The PDK used here is ASAP7 with modified .lib files: the timing, capacitance and power values were changed, while the .lef, .gds and wire RC files are unchanged. All results below are for the modified .lib, and differ from what the original PDK gives.

[config.mk]
export PLATFORM = asap7
export DESIGN_NAME = period_timer
export DESIGN_NICKNAME = d
export VERILOG_FILES = /design/src/rtl/timer_pkg.sv /design/src/rtl/tick_prescaler.sv /design/src/rtl/period_timer.sv
export SDC_FILE = /design/constraint.sdc
export NUM_CORES = 1
export LEC_CHECK = 0
export ABC_AREA = 1
export BUFFER_PORTS_ARGS = -buffer_cell BUFx2_ASAP7_75t_R
export CORE_AREA = 1.2 1.2 11.8 12
export CORNER = TC
export DETAILED_ROUTE_END_ITERATION = 8
export DIE_AREA = 0 0 13 13.2
export GPL_TIMING_DRIVEN = 0
export SLEW_MARGIN = 10
export SYNTH_ARGS = -nofsm -noshare
export SYNTH_HDL_FRONTEND = slang
export SYNTH_HIERARCHICAL = 1
export SYNTH_MINIMUM_KEEP_SIZE = 0
export SYNTH_SLANG_ARGS = --single-unit
export TC_NLDM_LIB_FILES = /design/modified/asap7sc7p5t_AO_RVT_TT_nldm_211120.lib /design/modified/asap7sc7p5t_INVBUF_RVT_TT_nldm_220122.lib /design/modified/asap7sc7p5t_OA_RVT_TT_nldm_211120.lib /design/modified/asap7sc7p5t_SIMPLE_RVT_TT_nldm_211120.lib /design/modified/asap7sc7p5t_SEQ_RVT_TT_nldm_220123.lib
[constraint.sdc]
# times in ps, capacitances in fF
create_clock -name clk -period 749 [get_ports clk]
set_input_delay 112.35 -clock clk [delete_from_list [all_inputs] [get_ports clk]]
set_output_delay 112.35 -clock clk [all_outputs]
set_load 2 [all_outputs]
[src/rtl/timer_pkg.sv]
// Shared defaults and types for the seating-system day/period timer.
package timer_pkg;

  localparam int TIMER_WIDTH      = 11;
  localparam int TIMER_NUM_ALARMS = 4;
  localparam int TIMER_DAY_W      = 8;

  typedef logic [TIMER_WIDTH-1:0] minute_t;

endpackage

[src/rtl/tick_prescaler.sv]
// Divides enabled clk cycles into count ticks; one tick every PRESCALE enabled cycles.
module tick_prescaler #(
  parameter int PRESCALE = 1
) (
  input  logic clk,
  input  logic rst,
  input  logic en,
  output logic tick
);

  // With PRESCALE=1 the counter is a constant 0 and tick reduces to en.
  localparam int CW = (PRESCALE > 1) ? $clog2(PRESCALE) : 1;
  localparam logic [CW-1:0] LAST = CW'(PRESCALE - 1);

  logic [CW-1:0] cnt;

  always_ff @(posedge clk) begin
    if (rst) begin
      cnt <= '0;
    end else if (en) begin
      cnt <= (cnt == LAST) ? '0 : cnt + 1'b1;
    end
  end

  assign tick = en && (cnt == LAST);

endmodule

[src/rtl/period_timer.sv]
// Minute counter wrapping at reset_time, with day-end pulse, day counter and compare alarms.
module period_timer
  import timer_pkg::*;
#(
  parameter int WIDTH      = TIMER_WIDTH,
  parameter int NUM_ALARMS = TIMER_NUM_ALARMS,
  parameter int PRESCALE   = 1,
  parameter int DAY_W      = TIMER_DAY_W
) (
  input  logic                        clk,
  input  logic                        rst,
  input  logic                        en,
  input  logic [WIDTH-1:0]            reset_time,
  input  logic [NUM_ALARMS*WIDTH-1:0] alarm_time,
  input  logic [NUM_ALARMS-1:0]       alarm_en,
  output logic [WIDTH-1:0]            time_out,
  output logic                        rst_timer,
  output logic [NUM_ALARMS-1:0]       alarm_hit,
  output logic [DAY_W-1:0]            day_count
);

  logic                  tick;
  logic                  wrap;
  logic [WIDTH-1:0]      next_time;
  logic [NUM_ALARMS-1:0] hit_next;

  tick_prescaler #(.PRESCALE(PRESCALE)) u_prescaler (
    .clk  (clk),
    .rst  (rst),
    .en   (en),
    .tick (tick)
  );

  // ">=" so a reset_time lowered below the current count wraps on the next tick.
  assign wrap      = (time_out >= reset_time);
  assign next_time = wrap ? '0 : time_out + 1'b1;

  // Alarms compare against the value being loaded, so they line up with time_out.
  for (genvar i = 0; i < NUM_ALARMS; i++) begin : g_alarm
    assign hit_next[i] = alarm_en[i] && (next_time == alarm_time[i*WIDTH +: WIDTH]);
  end

  always_ff @(posedge clk) begin
    if (rst) begin
      time_out  <= '0;
      rst_timer <= 1'b0;
      alarm_hit <= '0;
      day_count <= '0;
    end else if (tick) begin
      time_out  <= next_time;
      rst_timer <= wrap;
      alarm_hit <= hit_next;
      if (wrap) begin
        day_count <= day_count + 1'b1;
      end
    end else begin
      rst_timer <= 1'b0;
      alarm_hit <= '0;
    end
  end

endmodule

[asap7_excerpts/config.mk]
# Some lines of asap7/config.mk
# The design's config.mk overrides what is set with ?=.
export DONT_USE_CELLS          = *x1p*_ASAP7* *xp*_ASAP7*
export DONT_USE_CELLS          += SDF* ICG*
export IO_PLACER_H             ?= M4
export IO_PLACER_V             ?= M5
export MIN_ROUTING_LAYER       ?= M2
export MIN_CLK_ROUTING_LAYER   ?= M4
export MAX_ROUTING_LAYER       ?= M7
[asap7_excerpts/tech.lef]
# Some lines of asap7/lef/asap7_tech_1x_201209.lef
LAYER M1
  TYPE ROUTING ;
  DIRECTION VERTICAL ;
  PITCH 0.036 ;
  WIDTH 0.018 ;
END M1
LAYER M2
  TYPE ROUTING ;
  DIRECTION HORIZONTAL ;
  WIDTH 0.018 ;
  PITCH 0.045 0.036 ;
END M2
LAYER M3
  TYPE ROUTING ;
  DIRECTION VERTICAL ;
  PITCH 0.036 ;
  WIDTH 0.018 ;
END M3
LAYER M4
  TYPE ROUTING ;
  DIRECTION HORIZONTAL ;
  PITCH 0.048 ;
  WIDTH 0.024 ;
END M4
LAYER M5
  TYPE ROUTING ;
  DIRECTION VERTICAL ;
  PITCH 0.048 ;
  WIDTH 0.024 ;
END M5
LAYER M6
  TYPE ROUTING ;
  DIRECTION HORIZONTAL ;
  PITCH 0.064 ;
  WIDTH 0.032 ;
END M6
LAYER M7
  TYPE ROUTING ;
  DIRECTION VERTICAL ;
  PITCH 0.064 ;
  WIDTH 0.032 ;
  TYPE ROUTING ;
  DIRECTION VERTICAL ;
END M7
# Some lines of asap7/lef/asap7sc7p5t_28_R_1x_220121a.lef
SITE asap7sc7p5t
  CLASS CORE ;
  SIZE 0.054 BY 0.270 ;
END asap7sc7p5t
[asap7_excerpts/setRC.tcl]
# Some lines of asap7/setRC.tcl
# Resistance in kohm and capacitance in fF, per um of wire. Final timing uses extracted values instead.
set_layer_rc -layer M2 -resistance 4.62311E-02 -capacitance 1.84542E-01
set_layer_rc -layer M3 -resistance 3.63251E-02 -capacitance 1.53955E-01
set_layer_rc -layer M4 -resistance 2.03083E-02 -capacitance 1.89434E-01
set_layer_rc -layer M5 -resistance 1.93005E-02 -capacitance 1.71593E-01
set_layer_rc -layer M6 -resistance 1.18619E-02 -capacitance 1.76146E-01
set_layer_rc -layer M7 -resistance 1.25311E-02 -capacitance 1.47030E-01
set_wire_rc -signal -resistance 3.23151E-02 -capacitance 1.73323E-01
set_wire_rc -clock -resistance 5.13971E-02 -capacitance 1.44549E-01
[asap7_excerpts/modified/cells.lib]
/* modified .lib: these are not the original PDK's values */
/* An excerpt, not the whole library; the values are the modified ones that the flow read. Cells:
   for some kinds of gate, the type with the most total area after synthesis of run 1. It also
   covers part of the worst setup path after synthesis of run 1. Some of that path's arcs have their
   delay table, with only the index points near the path's slews and loads. Where several tables fit
   an arc's edges, the slowest sets its delay; tables that set no delay on this path are left out.
   The other tables are samples, cut to their first index points. Units and nominal conditions, the
   same in each file, are given once. Other cells, attributes and tables are omitted. */
/* /design/modified/asap7sc7p5t_AO_RVT_TT_nldm_211120.lib (modified) */
library (asap7sc7p5t_AO_RVT_TT_nldm_211120) {
  delay_model : table_lookup;
  capacitive_load_unit (1,ff);
  leakage_power_unit : "1pW";
  time_unit : "1ps";
  voltage_unit : "1V";
  input_threshold_pct_fall : 50;
  input_threshold_pct_rise : 50;
  nom_voltage : 0.7;
  output_threshold_pct_fall : 50;
  output_threshold_pct_rise : 50;
  slew_lower_threshold_pct_fall : 10;
  slew_lower_threshold_pct_rise : 10;
  slew_upper_threshold_pct_fall : 90;
  slew_upper_threshold_pct_rise : 90;
  lu_table_template (delay_template_7x7_x1) {
    variable_1 : input_net_transition;
    variable_2 : total_output_net_capacitance;
  }
  cell (AOI21x1_ASAP7_75t_R) {
    area : 0.11664;
    leakage_power () {
      value : 199.326;
    }
    pin (Y) {
      direction : output;
      function : "(!A1 * !B) + (!A2 * !B)";
      timing () {
        related_pin : "B";
        timing_sense : negative_unate;
        timing_type : combinational;
        when : "(A1 * !A2)";
        cell_fall (delay_template_7x7_x1) {
          index_1 ("5, 10, 20");
          index_2 ("0.36, 0.72, 1.44");
          values ( \
            "6.85169, 8.00486, 10.2869", \
            "8.71754, 10.0806, 12.3551", \
            "11.2484, 13.1004, 16.1172" \
          );
        }
      }
    }
    pin (A1) {
      direction : input;
      capacitance : 1.02352;
    }
    pin (A2) {
      direction : input;
      capacitance : 0.886226;
    }
    pin (B) {
      direction : input;
      capacitance : 1.04362;
    }
  }
}
/* /design/modified/asap7sc7p5t_INVBUF_RVT_TT_nldm_220122.lib (modified) */
library (asap7sc7p5t_INVBUF_RVT_TT_nldm_211120) {
  lu_table_template (delay_template_7x7_x1) {
    variable_1 : input_net_transition;
    variable_2 : total_output_net_capacitance;
  }
  cell (BUFx3_ASAP7_75t_R) {
    area : 0.08748;
    pin (Y) {
      direction : output;
      function : "A";
      timing () {
        related_pin : "A";
        timing_sense : positive_unate;
        timing_type : combinational;
        cell_fall (delay_template_7x7_x1) {
          index_1 ("5, 10");
          index_2 ("2.88, 5.76");
          values ( \
            "18.4894, 22.1729", \
            "20.1551, 23.8371" \
          );
        }
      }
    }
    pin (A) {
      direction : input;
      capacitance : 0.724028;
    }
  }
  cell (BUFx6f_ASAP7_75t_R) {
    area : 0.1458;
    leakage_power () {
      value : 622.093;
    }
    pin (Y) {
      direction : output;
      function : "A";
    }
    pin (A) {
      direction : input;
      capacitance : 1.3833;
    }
  }
  cell (INVx1_ASAP7_75t_R) {
    area : 0.04374;
    leakage_power () {
      value : 80.3193;
    }
    pin (Y) {
      direction : output;
      function : "!A";
      timing () {
        related_pin : "A";
        timing_sense : negative_unate;
        timing_type : combinational;
        cell_rise (delay_template_7x7_x1) {
          index_1 ("5, 10");
          index_2 ("0.72, 1.44");
          values ( \
            "9.18651, 13.0889", \
            "11.5701, 15.4491" \
          );
        }
      }
    }
    pin (A) {
      direction : input;
      capacitance : 0.582732;
    }
  }
}
/* /design/modified/asap7sc7p5t_OA_RVT_TT_nldm_211120.lib (modified) */
library (asap7sc7p5t_OA_RVT_TT_nldm_211120) {
  lu_table_template (delay_template_7x7_x1) {
    variable_1 : input_net_transition;
    variable_2 : total_output_net_capacitance;
  }
  cell (OA211x2_ASAP7_75t_R) {
    area : 0.11664;
    leakage_power () {
      value : 215.487;
    }
    pin (Y) {
      direction : output;
      function : "(A1 * B * C) + (A2 * B * C)";
      timing () {
        related_pin : "A1";
        timing_sense : positive_unate;
        timing_type : combinational;
        cell_rise (delay_template_7x7_x1) {
          index_1 ("5, 10, 20");
          index_2 ("1.44, 2.88");
          values ( \
            "35.9479, 41.6688", \
            "37.8733, 43.6014", \
            "42.1026, 47.81" \
          );
        }
      }
    }
    pin (A1) {
      direction : input;
      capacitance : 0.629639;
    }
    pin (A2) {
      direction : input;
      capacitance : 0.666811;
    }
    pin (B) {
      direction : input;
      capacitance : 0.508017;
    }
    pin (C) {
      direction : input;
      capacitance : 0.521746;
    }
  }
}
/* /design/modified/asap7sc7p5t_SIMPLE_RVT_TT_nldm_211120.lib (modified) */
library (asap7sc7p5t_SIMPLE_RVT_TT_nldm_211120) {
  lu_table_template (delay_template_7x7_x1) {
    variable_1 : input_net_transition;
    variable_2 : total_output_net_capacitance;
  }
  power_lut_template (power_template_7x7_x1) {
    variable_1 : input_transition_time;
    variable_2 : total_output_net_capacitance;
  }
  cell (AND2x2_ASAP7_75t_R) {
    area : 0.08748;
    leakage_power () {
      value : 175.25;
    }
    pin (Y) {
      direction : output;
      function : "(A * B)";
      timing () {
        related_pin : "A";
        timing_sense : positive_unate;
        timing_type : combinational;
        cell_rise (delay_template_7x7_x1) {
          index_1 ("5, 10, 20");
          index_2 ("1.44, 2.88, 5.76");
          values ( \
            "20.6027, 24.4018, 31.0024", \
            "21.8869, 25.6746, 32.3006", \
            "24.3346, 28.1157, 34.7249" \
          );
        }
      }
    }
    pin (A) {
      direction : input;
      capacitance : 0.579991;
    }
    pin (B) {
      direction : input;
      capacitance : 0.631586;
    }
  }
  cell (MAJx2_ASAP7_75t_R) {
    area : 0.13122;
    leakage_power () {
      value : 316.592;
    }
    pin (Y) {
      direction : output;
      function : "(A * B) + (A * C) + (B * C)";
      timing () {
        related_pin : "A";
        timing_sense : positive_unate;
        timing_type : combinational;
        cell_rise (delay_template_7x7_x1) {
          index_1 ("5, 10, 20");
          index_2 ("1.44, 2.88, 5.76");
          values ( \
            "16.1368, 19.0002, 23.8621", \
            "17.2353, 20.093, 24.9546", \
            "19.644, 22.4905, 27.3516" \
          );
        }
      }
    }
    pin (A) {
      direction : input;
      capacitance : 0.687261;
    }
    pin (B) {
      direction : input;
      capacitance : 1.29687;
    }
    pin (C) {
      direction : input;
      capacitance : 1.10286;
    }
  }
  cell (NAND2x1_ASAP7_75t_R) {
    area : 0.08748;
    leakage_power () {
      value : 96.7096;
    }
    pin (Y) {
      direction : output;
      function : "(!A) + (!B)";
      timing () {
        related_pin : "A";
        timing_sense : negative_unate;
        timing_type : combinational;
        cell_rise (delay_template_7x7_x1) {
          index_1 ("5, 10");
          index_2 ("0.72, 1.44, 2.88");
          values ( \
            "11.6224, 14.9423, 21.4175", \
            "13.5436, 16.9725, 23.4261" \
          );
        }
      }
      internal_power () {
        related_pin : "B";
        rise_power (power_template_7x7_x1) {
          index_1 ("5, 10, 20");
          index_2 ("0.72, 1.44, 2.88");
          values ( \
            "0.193895, 0.201608, 0.207855", \
            "0.186267, 0.19231, 0.1993", \
            "0.178721, 0.183319, 0.190284" \
          );
        }
      }
    }
    pin (A) {
      direction : input;
      capacitance : 1.16842;
    }
    pin (B) {
      direction : input;
      capacitance : 1.16859;
    }
  }
  cell (NOR2x1_ASAP7_75t_R) {
    area : 0.08748;
    leakage_power () {
      value : 74.6771;
    }
    pin (Y) {
      direction : output;
      function : "(!A * !B)";
    }
    pin (A) {
      direction : input;
      capacitance : 1.05143;
    }
    pin (B) {
      direction : input;
      capacitance : 1.06804;
    }
  }
  cell (NOR2x2_ASAP7_75t_R) {
    area : 0.1458;
    pin (Y) {
      direction : output;
      function : "(!A * !B)";
      timing () {
        related_pin : "A";
        timing_sense : negative_unate;
        timing_type : combinational;
        cell_rise (delay_template_7x7_x1) {
          index_1 ("10, 20, 40");
          index_2 ("1.44, 2.88");
          values ( \
            "15.086, 19.1009", \
            "18.3668, 22.8511", \
            "22.7457, 28.1288" \
          );
        }
      }
    }
    pin (A) {
      direction : input;
      capacitance : 2.02733;
    }
    pin (B) {
      direction : input;
      capacitance : 2.15337;
    }
  }
  cell (OR3x1_ASAP7_75t_R) {
    area : 0.08748;
    leakage_power () {
      value : 117.556;
    }
    pin (Y) {
      direction : output;
      function : "(A) + (B) + (C)";
    }
    pin (A) {
      direction : input;
      capacitance : 0.550103;
    }
    pin (B) {
      direction : input;
      capacitance : 0.514348;
    }
    pin (C) {
      direction : input;
      capacitance : 0.514614;
    }
  }
  cell (OR3x2_ASAP7_75t_R) {
    area : 0.10206;
    pin (Y) {
      direction : output;
      function : "(A) + (B) + (C)";
      timing () {
        related_pin : "A";
        timing_sense : positive_unate;
        timing_type : combinational;
        cell_fall (delay_template_7x7_x1) {
          index_1 ("10, 20");
          index_2 ("2.88, 5.76, 11.52");
          values ( \
            "27.2954, 32.0635, 40.0087", \
            "29.1612, 33.9324, 41.8936" \
          );
        }
      }
    }
    pin (A) {
      direction : input;
      capacitance : 0.550058;
    }
    pin (B) {
      direction : input;
      capacitance : 0.512534;
    }
    pin (C) {
      direction : input;
      capacitance : 0.539837;
    }
  }
  cell (XOR2x2_ASAP7_75t_R) {
    area : 0.16038;
    leakage_power () {
      value : 260.832;
    }
    pin (Y) {
      direction : output;
      function : "(A * !B) + (!A * B)";
      timing () {
        related_pin : "A";
        timing_sense : negative_unate;
        timing_type : combinational;
        when : "B";
        cell_rise (delay_template_7x7_x1) {
          index_1 ("10, 20");
          index_2 ("1.44, 2.88");
          values ( \
            "45.9654, 51.1401", \
            "50.3936, 55.513" \
          );
        }
      }
      internal_power () {
        related_pin : "B";
        when : "!A";
        rise_power (power_template_7x7_x1) {
          index_1 ("5, 10, 20");
          index_2 ("1.44, 2.88, 5.76");
          values ( \
            "0.150525, 0.155232, 0.16125", \
            "0.148395, 0.153362, 0.159463", \
            "0.146276, 0.150699, 0.154242" \
          );
        }
      }
    }
    pin (A) {
      direction : input;
      capacitance : 0.819545;
    }
    pin (B) {
      direction : input;
      capacitance : 0.865108;
    }
  }
}
/* /design/modified/asap7sc7p5t_SEQ_RVT_TT_nldm_220123.lib (modified) */
library (asap7sc7p5t_SEQ_RVT_TT_nldm_220123) {
  lu_table_template (delay_template_7x7) {
    variable_1 : input_net_transition;
    variable_2 : total_output_net_capacitance;
  }
  power_lut_template (passive_power_template_7x1) {
    variable_1 : input_transition_time;
  }
  cell (DFFHQNx1_ASAP7_75t_R) {
    area : 0.2916;
    leakage_power () {
      value : 170.005;
    }
    pin (QN) {
      direction : output;
      function : "IQN";
      timing () {
        related_pin : "CLK";
        timing_sense : non_unate;
        timing_type : rising_edge;
        cell_rise (delay_template_7x7) {
          index_1 ("5, 10, 20");
          index_2 ("0.72, 1.44, 2.88");
          values ( \
            "47.8233, 52.7937, 60.8888", \
            "49.5835, 54.5595, 62.6564", \
            "52.907, 57.8844, 65.9803" \
          );
        }
      }
    }
    pin (CLK) {
      direction : input;
      capacitance : 0.446252;
      internal_power () {
        when : "(!D * !QN)";
        fall_power (passive_power_template_7x1) {
          index_1 ("5, 10, 20");
          values ( \
            "0.350041, 0.347947, 0.344349" \
          );
        }
      }
    }
    pin (D) {
      direction : input;
      capacitance : 0.525293;
    }
    ff (IQN,IQNN) {
      clocked_on : "CLK";
      next_state : "!D";
    }
  }
}
Results with the modified .lib:
======== Use of the excerpt's cells after synthesis of run 1 ========
cells by type
  cell                           count  area of all instances (um^2)
  DFFHQNx1                       24     6.998
  XOR2x2                         28     4.491
  NAND2x1                        44     3.849
  OR3x1                          41     3.587
  AND2x2                         23     2.012
  INVx1                          40     1.750
  OA211x2                        9      1.050
  AOI21x1                        8      0.933
  OR3x2                          9      0.919
  NOR2x1                         7      0.612
  BUFx6f                         4      0.583
  NOR2x2                         4      0.583
  MAJx2                          4      0.525
  BUFx3                          2      0.175
  types not in the excerpt (20)  61     6.634
  all cells                      308    34.700

======== Worst setup path after synthesis of run 1, arc by arc ========
No wires, ideal clock.
launch
  kind .................................... input -> register
  input arrival ........................... 112.4 ps
arc by arc
  cell     arc     edges         input transition (ps)  output load (fF)  cell delay (ps)  output arrival (ps)
  OR2x2    B -> Y  fall -> fall  0.0                    1.81              16.0             128.4
  NAND2x1  A -> Y  fall -> rise  9.3                    0.46              12.1             140.4
  OR2x2    A -> Y  rise -> rise  12.7                   1.90              16.2             156.6
  OR2x2    A -> Y  rise -> rise  9.4                    1.55              14.8             171.4
  AOI21x1  B -> Y  rise -> fall  8.3                    0.48              8.5              179.9
  OR2x2    B -> Y  fall -> fall  14.6                   2.20              19.7             199.6
  BUFx3    A -> Y  fall -> fall  9.9                    5.46              23.4             223.1
  OR3x2    A -> Y  fall -> fall  16.5                   5.03              32.1             255.1
  XOR2x2   A -> Y  fall -> rise  19.3                   1.17              49.1             304.2
  NAND2x1  A -> Y  rise -> fall  15.7                   0.55              10.4             314.7
  OR3x1    A -> Y  fall -> fall  12.8                   2.03              24.2             338.9
  NOR2x2   A -> Y  fall -> rise  14.8                   0.53              14.0             352.8
end of the path
  arrival ................................. 352.8 ps
  required time ........................... 728.0 ps
  setup slack ............................. 375.2 ps

Results with the modified .lib:
==> results of run 1 <==
## kinds of logic after synthesis
family	Yosys count	synth area share [%]
AO/OA/AOI/OAI	31	10.1
XOR/XNOR	34	15.9
adder cells (fa/ha/maj)	4	1.51
buffers and inverters	54	8.87
flip-flops	24	20.2
AND/OR/NAND/NOR	161	43.5
## cell usage in the layout (no fill, tap or decap)
| master | synthesis | routed |
|---|---|---|
| DFFHQNx1 | 24 | 24 |
| AND3x1 | 2 | 2 |
| NOR2x1 | 7 | 7 |
| AO32x1 | 1 | 1 |
| XOR2x1 | 3 | 3 |
| NOR3x1 | 1 | 1 |
| AND3x4 | 1 | 1 |
| MAJx2 | 4 | 4 |
| AND4x1 | 1 | 1 |
| BUFx3 | 2 | 2 |
| BUFx6f | 4 | 4 |
| XNOR2x2 | 2 | 2 |
| XOR2x2 | 28 | 28 |
| OR2x6 | 1 | 1 |
| INVx2 | 1 | 1 |
| AND2x4 | 1 | 1 |
| XNOR2x1 | 1 | 1 |
| OA211x2 | 9 | 9 |
| NOR2x2 | 4 | 4 |
| OR3x2 | 9 | 9 |
| INVx3 | 1 | 1 |
| OAI21x1 | 4 | 4 |
| AOI21x1 | 8 | 8 |
| AO21x1 | 4 | 4 |
| OR3x1 | 41 | 41 |
| INVx1 | 40 | 40 |
| BUFx2 | 6 | 93 |
| OR2x2 | 18 | 18 |
| AND2x2 | 23 | 23 |
| OR4x1 | 5 | 5 |
| NAND2x1 | 44 | 44 |
| NAND3x1 | 3 | 3 |
| AOI211x1 | 1 | 1 |
| OA21x2 | 4 | 4 |
## critical path: cells and delay by family, from the launching register on
| kind | cells | cell delay, ps |
|---|---|---|
| flip-flops | 1 | 80 |
| AND/OR/NAND/NOR | 10 | 220 |
| buffers and inverters | 2 | 34 |
## per-layer routing
metal | vias up | routed length, um | global-route usage [%] | share of wire, %
M2 | 1378 | 318 | 12.4 | 39
M4 | 53 | 83 | 2.79 | 10
M3 | 135 | 354 | 10.6 | 43
M6 | 0 | 0 | 0 | 0
M7 | - | 0 | 0 | 0
M1 | 1153 | - | - | -
M5 | 0 | 59 | 2.53 | 7.2
## flip-flops by register name (all words and copies together), names as in the netlist
register,cells
day_count,8
rst_timer,1
alarm_hit,4
time_out,11
## final cells by class
cell class	count	share of cell area, %
flip-flops and latches	24	16.2
plain buffers	12	2.76
inverters	42	4.34
repair buffers	84	14.1
well taps	78	5.25
multi-input cells	230	56.8
clock buffers	3	0.505
## worst max path at each step
stage	start	end	slack, ps	cells past startpoint
after global routing	time_out[7]	alarm_hit[0]	385	13
after CTS	time_out[7]	alarm_hit[3]	397	12
after floorplan	reset_time[9]	alarm_hit[0]	375	12
final	time_out[7]	day_count[3]	398	12
after detailed placement	reset_time[10]	alarm_hit[1]	340	13
after global placement	reset_time[10]	alarm_hit[2]	342	13
## stage by stage
stage               utilization (%)  power, mW  hold WS [ps]
floorplan                         -     0.0605          54.2
global placement               38.9     0.0701          55.7
detailed placement             38.9     0.0703          56.3
CTS                            39.1     0.0837          55.2
global route                   39.1     0.0868          58.2
finish                         39.1     0.0829          54.5
## where the power goes
group / total [mW] / internal [mW] / switching [mW]
logic: 0.0432 / 0.0201 / 0.0230
clock network: 0.0139 / 0.00240 / 0.0115
registers: 0.0258 / 0.0239 / 0.00190
==> impl_metrics.py, run 1 <==
metrics = {
    "outcome": {
        "status": "finished clean",
    },
    "layout": {
        "diodes": 0,
        "drive_gt1_share_pct": 51.9,
        "fillers": 596,
        "regArea_um2": 7.00,
        "multi_input_area_um2": 24.6,
        "finalNetCount": 459,
        "syn2layout_area_growth_pct": 24.8,
        "stdcell_area_um2": 43.3,
        "instances_no_fill": 473,
    },
    "drt": {
        "via_per_inst": 5.75,
        "dr.pass1.iters": 3,
        "wirelength_um": 816,
        "antenna_left": 0,
        "dr.first_iter.drc_count": 56,
        "via_count": 2719,
        "wire_per_inst_um": 1.73,
        "drc": 0,
    },
    "global_routing": {
        "grt_pass1_wl_um": 1280,
        "grt_overflow": 0,
        "grt_max_degree": 13,
        "first_global_vias": 2775,
        "grt.total_usage_pct": 5.77,
    },
    "clocking": {
        "cts.sink_count": 24,
        "cts_buffer_depth": 2,
        "cts_made_buffers": 3,
        "postCtsSetupRepairBufs": 0,
        "clk_latency_ps": 49,
        "cts_resized": 0,
        "clkTransAtPathRegs_ps": 41,
        "cts-root-buf": "BUFx2",
        "holdBufCountCts": 0,
        "htreeDepth": 1,
        "cts_tree": "done",
    },
    "timing": {
        "slew_viol_final": 0,
        "slew-limit-headroom_pct": 68.0,
        "skew_ps": 4.88,
        "setup_viol": 0,
        "fin_setup_tns_ps": 0,
        "max_clock_freq_ghz": 2.85,
        "rsz0062_at_grt": "no",
        "tightest_slew_ps": 103,
        "finalWorstSetupSlack_ps": 398,
        "hold_viol": 0,
        "fin_crit_ps": 351,
        "finalCritPeriodShare_pct": 46.9,
    },
    "synth": {
        "synth_area_um2": 34.7,
        "synth_fp_nets": 370,
        "synth_seq_cells": 24,
        "syn_area_per_cell_um2": 0.113,
        "synthCells": 308,
        "synth_most_common_cell": "NAND2x1",
        "ys.flop_type": "DFFHQNx1",
        "yosysWarnings": 33,
        "synthDistinctLibCells": 34,
        "yosys-top-cells-area": "DFFHQNx1 20%, XOR2x2 13%, NAND2x1 11%, OR3x1 10%, AND2x2 5.8%",
        "synth.top_cells.by_count": "44 x NAND2x1, 41 x OR3x1, 40 x INVx1",
        "synth_top_area_share_pct": 20.2,
        "synthArstFlopShare_pct": 0,
        "yosysSeqAreaShare_pct": 20.2,
        "synth_top_area_cell": "DFFHQNx1",
    },
    "placed_design": {
        "place_hpwl_um": 719,
        "place_inst": 470,
        "port_buffers": 84,
        "pre_cts_ws_ps": 340,
        "gp_congestion": 0.538,
        "place_area_um2": 43.1,
    },
    "worst_setup_path": {
        "cpPeakStageDelay_ps": 80,
        "crit_path_max_fanout": 10,
        "required_ps": 786,
        "r2r_start": "time_out[7]",
        "cpMostUsedCell": "OR2x2",
        "critPathCaptureType": "flop",
        "critPathSlowestCell": "DFFHQNx1",
        "startpoint_type": "flop",
        "crit_chain": "AND2x2 > OR2x2 > OR2x2 > OR2x2 > OR3x1 > INVx3 > OR2x6 > BUFx6f > AND2x4 > AND3x4 > OR2x2 > AND3x1",
        "worstPathArrival_ps": 388,
        "path_class": "reg2reg",
        "reg2reg_to": "day_count[3]",
        "r2r_setup_slack_ps": 398,
        "rr_worst_depth": 12,
    },
    "floorplan": {
        "ios": 86,
        "die-area_um2": 172,
        "coreArea_um2": 111,
        "die_w_um": 13,
        "start_util_pct": 31.3,
        "die_height_um": 13.2,
        "std_cell_rows": 39,
    },
    "worst_hold_path": {
        "whs_endpoint": "day_count[4]",
        "whs_path_depth": 1,
        "hold_start": "day_count[4]",
        "min_path_type": "reg2reg",
    },
    "run": {
        "max_cap_viol_count": 0,
    },
    "power_and_ir_drop": {
        "p_leak_nw": 45.8,
        "powerDensity_nw_per_um2": 1910,
        "ir_worst_vdd_mv": 0.684,
    },
}
(Power assumes the default switching activity.)
==> run 2, diff against run 1 <==
==> constraint.sdc (replaced) <==
# times in ps, capacitances in fF
create_clock -name clk -period 300 [get_ports clk]
set_input_delay 45 -clock clk [delete_from_list [all_inputs] [get_ports clk]]
set_output_delay 45 -clock clk [all_outputs]
set_load 2 [all_outputs]
Results with the modified .lib:
==> run 2 against run 1 <==
  * The flow now finishes with violations (setup timing)
  * Power increased to 2.6 times the previous value
  * Worst setup slack got worse by 440 ps
  * Register-to-register slack lost 440 ps
  * Largest power group unchanged
  * Flip-flop and latch count unchanged
  * Critical path type unchanged
  * Die area unchanged
  * Non-clock buffer count increased by 15
  * Sequential power up 150%
  * Hold slack worse by 40 ps
  * Sequential share of layout area is 0.68 points lower
  * Critical path depth increased by 1
  * Combinational power grew to 2.7 times the previous value
==> impl_metrics.py, run 2 (same netlist as run 1, synthesis figures left out) <==
metrics = {
    "global_routing": {
        "first_global_vias": 2753,
        "grt.total_usage_pct": 5.83,
        "grt_pass1_wl_um": 1290,
        "grt_overflow": 0,
        "grt_max_degree": 13,
    },
    "clocking": {
        "cts_made_buffers": 3,
        "holdBufCountCts": 0,
        "cts_tree": "done",
        "cts.sink_count": 24,
        "clkTransAtPathRegs_ps": 42,
        "htreeDepth": 1,
        "cts-root-buf": "BUFx2",
        "clk_latency_ps": 50,
        "cts_buffer_depth": 2,
    },
    "timing": {
        "skew_ps": 5.33,
        "fin_setup_tns_ps": -470,
        "max_clock_freq_ghz": 2.91,
        "slew_viol_final": 0,
        "finalWorstSetupSlack_ps": -43.7,
        "tightest_slew_ps": 97.8,
        "fin_crit_ps": 344,
        "setup_viol": 16,
        "finalCritPeriodShare_pct": 115,
        "hold_viol": 0,
        "rsz0062_at_grt": "yes",
        "whs_ps": 14.2,
        "slew-limit-headroom_pct": 69.4,
    },
    "floorplan": {
        "die-area_um2": 172,
        "std_cell_rows": 39,
        "die_height_um": 13.2,
        "coreArea_um2": 111,
        "start_util_pct": 31.3,
        "die_w_um": 13,
        "ios": 86,
    },
    "layout": {
        "drive_gt1_share_pct": 54.6,
        "instances_no_fill": 488,
        "regMostFlops": "time_out",
        "stdcell_area_um2": 45.3,
        "top_regs": "time_out: 11 flops, day_count: 8 flops, alarm_hit: 4 flops",
        "largest_reg_flops": 11,
        "final_common_cell": "BUFx2",
        "syn2layout_area_growth_pct": 30.5,
        "fillers": 599,
        "mostFrequentLayoutCells": "91 x BUFx2, 43 x NAND2x1, 41 x OR3x1, 38 x INVx1, 28 x XOR2x2",
        "diodes": 0,
        "finalNetCount": 474,
    },
    "drt": {
        "dr.first_iter.drc_count": 69,
        "drc": 0,
        "via_per_inst": 5.75,
        "wire_per_inst_um": 1.72,
        "via_count": 2807,
        "antenna_left": 0,
        "dr.pass1.iters": 4,
        "wirelength_um": 839,
    },
    "worst_setup_path": {
        "path_buf_inv": 3,
        "crit_start": "time_out[6]",
        "crit_end": "alarm_hit[0]",
        "startpoint_type": "flop",
        "required_ps": 341,
        "path_class": "reg2reg",
        "critPathSlowestCell": "DFFHQNx1",
        "worstPathArrival_ps": 385,
        "crit_cells": 13,
        "r2r_setup_slack_ps": -44,
        "crit_chain": "NOR2x1 > OR2x2 > OR2x2 > OR2x2 > OR3x1 > INVx3 > BUFx6f > OR3x1 > BUFx6f > XOR2x1 > NAND2x1 > OR3x1 > NOR2x2",
        "rr_worst_depth": 13,
        "critPathCaptureType": "flop",
        "reg2reg_to": "alarm_hit[0]",
        "cpLargestDelayFamily": "simple AND/OR/NAND/NOR gates",
        "r2r_start": "time_out[6]",
        "crit_path_max_fanout": 10,
        "cpPeakStageDelay_ps": 73,
    },
    "placed_design": {
        "place_area_um2": 43.4,
        "place_hpwl_um": 709,
        "place_inst": 470,
        "port_buffers": 84,
        "gp_congestion": 0.536,
    },
    "power_and_ir_drop": {
        "finalPower_mw": 0.215,
        "ir_worst_vdd_mv": 1.63,
        "powerDensity_nw_per_um2": 4750,
        "p_leak_nw": 51.9,
    },
    "worst_hold_path": {
        "min_path_type": "in2reg",
    },
    "outcome": {
        "status": "finished, violations left",
        "violations": "setup timing",
    },
    "run": {
        "max_cap_viol_count": 0,
    },
}
[run 2: repair_timing]
item / 4_1_cts / 5_1_grt
setup endpoints to repair: 20 / 23
setup buffers: 9 / 6
hold endpoints to repair: 0 / 0
gates cloned: 1 / 0
pin swaps: 4 / 9
resized for setup: 5 / 3
[run 2: cell type report]
type                            instances  area, um^2  area share [%]
Multi-Input combinational cell        230        24.7            54.5
Tap cell                               78        2.27            5.02
Buffer                                 11        1.49            3.28
Clock buffer                            3       0.219           0.483
Timing Repair Buffer                  100        7.65            16.9
Inverter                               42        1.97            4.35
Sequential cell                        24        7.01            15.5
[run 2: worst min path at each step]
stage | cells past startpoint | endpoint | startpoint | slack, ps
2_1_floorplan | 1 | day_count[1] | rst | 43
3_3_place_gp | 1 | day_count[4] | day_count[4] | 54
3_5_place_dp | 1 | day_count[4] | day_count[4] | 55
4_1_cts | 2 | day_count[1] | rst | 13
5_1_grt | 2 | day_count[1] | rst | 12
6_report | 2 | day_count[1] | rst | 14
[run 2: per-stage QoR]
step	worst slack, ps	util, %
after floorplan	-33.5	-
after global placement	-48.8	39.1
after detailed placement	-48.9	39.1
after CTS	-44.1	40.2
after global routing	-57.2	40.9
final	-43.7	40.9
[run 2: power breakdown]
part	total (mW)	internal, mW	leakage, nW	switching (mW)
Clock	0.0351	0.00600	0.311	0.0291
Sequential	0.0635	0.0598	3.98	0.00367
Combinational	0.116	0.0550	47.6	0.0613
Total	0.215	0.121	51.9	0.0941
[run 2: routing by layer]
layer | GRT usage [%] | wire length, um | vias to the layer above
M1 | - | - | 1184
M2 | 12.7 | 336 | 1443
M3 | 11.0 | 370 | 131
M4 | 2.44 | 73 | 49
M5 | 2.48 | 59 | 0
M6 | 0 | 0 | 0
M7 | 0 | 0 | -
==> run 3, diff against run 2 <==
--- a/config.mk
+++ b/config.mk
@@ -7,15 +7,13 @@
 export LEC_CHECK = 0
 export ABC_AREA = 1
 export BUFFER_PORTS_ARGS = -buffer_cell BUFx2_ASAP7_75t_R
-export CORE_AREA = 1.2 1.2 11.8 12
+export CORE_AREA = 1.2 1.2 12 12.2
 export CORNER = TC
 export DETAILED_ROUTE_END_ITERATION = 8
-export DIE_AREA = 0 0 13 13.2
+export DIE_AREA = 0 0 13.2 13.4
 export GPL_TIMING_DRIVEN = 0
 export SLEW_MARGIN = 10
 export SYNTH_ARGS = -nofsm -noshare
 export SYNTH_HDL_FRONTEND = slang
-export SYNTH_HIERARCHICAL = 1
-export SYNTH_MINIMUM_KEEP_SIZE = 0
 export SYNTH_SLANG_ARGS = --single-unit
 export TC_NLDM_LIB_FILES = /design/modified/asap7sc7p5t_AO_RVT_TT_nldm_211120.lib /design/modified/asap7sc7p5t_INVBUF_RVT_TT_nldm_220122.lib /design/modified/asap7sc7p5t_OA_RVT_TT_nldm_211120.lib /design/modified/asap7sc7p5t_SIMPLE_RVT_TT_nldm_211120.lib /design/modified/asap7sc7p5t_SEQ_RVT_TT_nldm_220123.lib
==> constraint.sdc (replaced) <==
# times in ps, capacitances in fF
create_clock -name clk -period 370 [get_ports clk]
set_input_delay 55.5 -clock clk [delete_from_list [all_inputs] [get_ports clk]]
set_output_delay 55.5 -clock clk [all_outputs]
set_load 2 [all_outputs]
Results with the modified .lib:
==> run 3 against run 2 <==
  * Hold slack gained 20 ps
  * Sequential power shrank 20%
  * The flow now finishes without violations
  * Cell area grew 3.1%
  * Critical path depth fell by 2
  * Die area increased by 3.1%
  * Clock skew fell by 0.61 ps
  * Critical endpoint unchanged
  * Routed wire length grew 10%
  * Highest routed layer unchanged
  * Combinational power shrank 20%
==> impl_metrics.py, run 3 <==
metrics = {
    "run": {
        "max_cap_viol_count": 0,
    },
    "timing": {
        "finalWorstSetupSlack_ps": 2.12,
        "rsz0062_at_grt": "yes",
        "whs_ps": 34.2,
        "tightest_slew_ps": 117,
        "fin_crit_ps": 368,
        "max_clock_freq_ghz": 2.72,
        "hold_viol": 0,
        "slew-limit-headroom_pct": 63.5,
        "finalCritPeriodShare_pct": 99.4,
        "setup_viol": 0,
        "skew_ps": 4.73,
        "slew_viol_final": 0,
    },
    "worst_setup_path": {
        "critPathSlowestCell": "DFFHQNx2",
        "required_ps": 415,
        "crit_path_max_fanout": 5,
        "cpLargestDelayFamily": "simple AND/OR/NAND/NOR gates",
        "crit_chain": "BUFx3 > OR2x6 > OR4x1 > OR3x1 > XOR2x2 > OR3x1 > BUFx6f > XOR2x2 > NAND2x1 > OR3x1 > NOR2x2",
        "path_class": "reg2reg",
        "path_buf_inv": 2,
        "worstPathArrival_ps": 413,
        "cpMostUsedCell": "OR3x1",
        "cpPeakStageDelay_ps": 72,
        "critPathCaptureType": "flop",
        "startpoint_type": "flop",
    },
    "clocking": {
        "cts_tree": "done",
        "htreeDepth": 1,
        "cts.sink_count": 24,
        "holdBufCountCts": 0,
        "cts-root-buf": "BUFx4",
        "cts_made_buffers": 3,
        "clkTransAtPathRegs_ps": 28,
        "clk_latency_ps": 55,
        "cts_buffer_depth": 2,
    },
    "synth": {
        "synth_top_area_share_pct": 19.3,
        "synth_most_common_cell": "NAND2x1",
        "synthDistinctLibCells": 29,
        "synth.top_cells.by_count": "62 x NAND2x1, 50 x OR3x1, 47 x INVx1",
        "ys.flop_type": "DFFHQNx1",
        "synth_area_um2": 36.2,
        "synthArstFlopShare_pct": 0,
        "synth_fp_nets": 395,
        "synth_top_area_cell": "DFFHQNx1",
        "synthCells": 333,
        "yosysSeqAreaShare_pct": 19.3,
        "synth_seq_cells": 24,
        "yosysWarnings": 1,
        "yosys-top-cells-area": "DFFHQNx1 19%, NAND2x1 15%, OR3x1 12%, OR2x2 6.3%, XNOR2x2 5.8%",
        "syn_area_per_cell_um2": 0.109,
    },
    "layout": {
        "stdcell_area_um2": 46.7,
        "regArea_um2": 7.01,
        "syn2layout_area_growth_pct": 29.1,
        "finalNetCount": 500,
        "fillers": 643,
        "top_regs": "time_out: 11 flops, day_count: 8 flops, alarm_hit: 4 flops",
        "final_common_cell": "BUFx2",
        "regMostFlops": "time_out",
        "largest_reg_flops": 11,
        "instances_no_fill": 517,
        "drive_gt1_share_pct": 49.0,
        "multi_input_area_um2": 25.5,
        "mostFrequentLayoutCells": "92 x BUFx2, 61 x NAND2x1, 48 x OR3x1, 46 x INVx1, 26 x OR2x2",
        "diodes": 0,
    },
    "drt": {
        "via_count": 3039,
        "wl_m3_um": 414,
        "m2Wirelength_um": 374,
        "dr.pass1.iters": 3,
        "drc": 0,
        "wirelength_um": 923,
        "m4_length_um": 72,
        "wire_per_inst_um": 1.79,
        "antenna_left": 0,
        "via_per_inst": 5.88,
        "dr.first_iter.drc_count": 84,
    },
    "floorplan": {
        "die_height_um": 13.4,
        "die_w_um": 13.2,
        "coreArea_um2": 116,
        "die-area_um2": 177,
        "ios": 86,
        "start_util_pct": 31.2,
        "std_cell_rows": 40,
    },
    "outcome": {
        "status": "finished clean",
    },
    "placed_design": {
        "port_buffers": 85,
        "place_hpwl_um": 771,
        "place_inst": 498,
        "gp_congestion": 0.550,
        "place_area_um2": 44.7,
        "pre_cts_ws_ps": -18.2,
    },
    "power_and_ir_drop": {
        "powerDensity_nw_per_um2": 3890,
        "p_leak_nw": 53.2,
        "ir_worst_vdd_mv": 1.24,
    },
    "global_routing": {
        "grt_max_degree": 14,
        "first_global_vias": 2929,
        "grt.total_usage_pct": 6.22,
        "grt_overflow": 0,
        "grt_pass1_wl_um": 1420,
    },
    "worst_hold_path": {
        "min_path_type": "in2reg",
    },
}
[run 3: changes by cell type after synthesis, sizes merged, moves of 5 or more]
cell,change
OR2,+8
AND2,-12
XOR2,-16
XNOR2,+13
INV,+6
NAND2,+19
BUF,+5
[run 3: report_power, final]
| group | internal [mW] | switching, mW | total (mW) |
|---|---|---|---|
| clock | 0.0136 | 0.0250 | 0.0386 |
| combinational | 0.0416 | 0.0508 | 0.0924 |
| sequential | 0.0485 | 0.00225 | 0.0507 |
| total | 0.104 | 0.0780 | 0.182 |
[run 3: final cells by class]
class                           instances  area share, %
Sequential cell                        24           15.0
Clock buffer                            4           1.03
Buffer                                 16           3.53
Multi-Input combinational cell        245           54.6
Inverter                               48           4.56
Tap cell                               80           4.99
Timing Repair Buffer                  100           16.3
[run 3: per-layer routing]
metal | track usage, % | share of wire [%] | vias to the layer above
M6 | 0 | 0 | 0
M2 | 13.8 | 41 | 1562
M5 | 2.54 | 6.6 | 0
M1 | - | - | 1254
M4 | 2.32 | 7.8 | 53
M7 | 0 | 0 | -
M3 | 11.8 | 45 | 170
[run 3: cells by family after synthesis]
family	after synthesis	synth area share, %
AND/OR/NAND/NOR	178	44.8
AO/OA/AOI/OAI	31	9.75
buffers and inverters	65	10.7
adder cells (fa/ha/maj)	4	1.45
XOR/XNOR	31	13.9
flip-flops	24	19.3
[run 3: stage by stage]
step / setup TNS (ps) / utilization, % / total power [mW]
3_3_place_gp: -31.8 / 38.5 / 0.141
6_report: 0 / 40.3 / 0.182
2_1_floorplan: 0 / - / 0.120
3_5_place_dp: -31.4 / 38.5 / 0.142
5_1_grt: -6.55 / 40.3 / 0.191
4_1_cts: 0 / 39.8 / 0.182
[run 3: repair_timing]
action / CTS / global route
resized for setup: 2 / 6
pin swaps: 7 / 19
setup buffers: 9 / 5
endpoints found under the setup margin: 4 / 7
gates cloned: 1 / 1
[run 3: worst reg2reg max path, delay by kind of cell, from the launching register on]
family,cells,stage delay (ps)
buffers and inverters,2,46
xor gates and xnor gates,2,87
and+or+nand+nor,7,153
DFF,1,72
[run 3: path summary, 6_finish.rpt]
check	slack, ps	depth (start not counted)	start	end
max	2	11	time_out[1]	alarm_hit[0]
min	34	3	rst	day_count[2]
max reg2reg	2	11	time_out[1]	alarm_hit[0]
min reg2reg	65	1	day_count[7]	day_count[7]
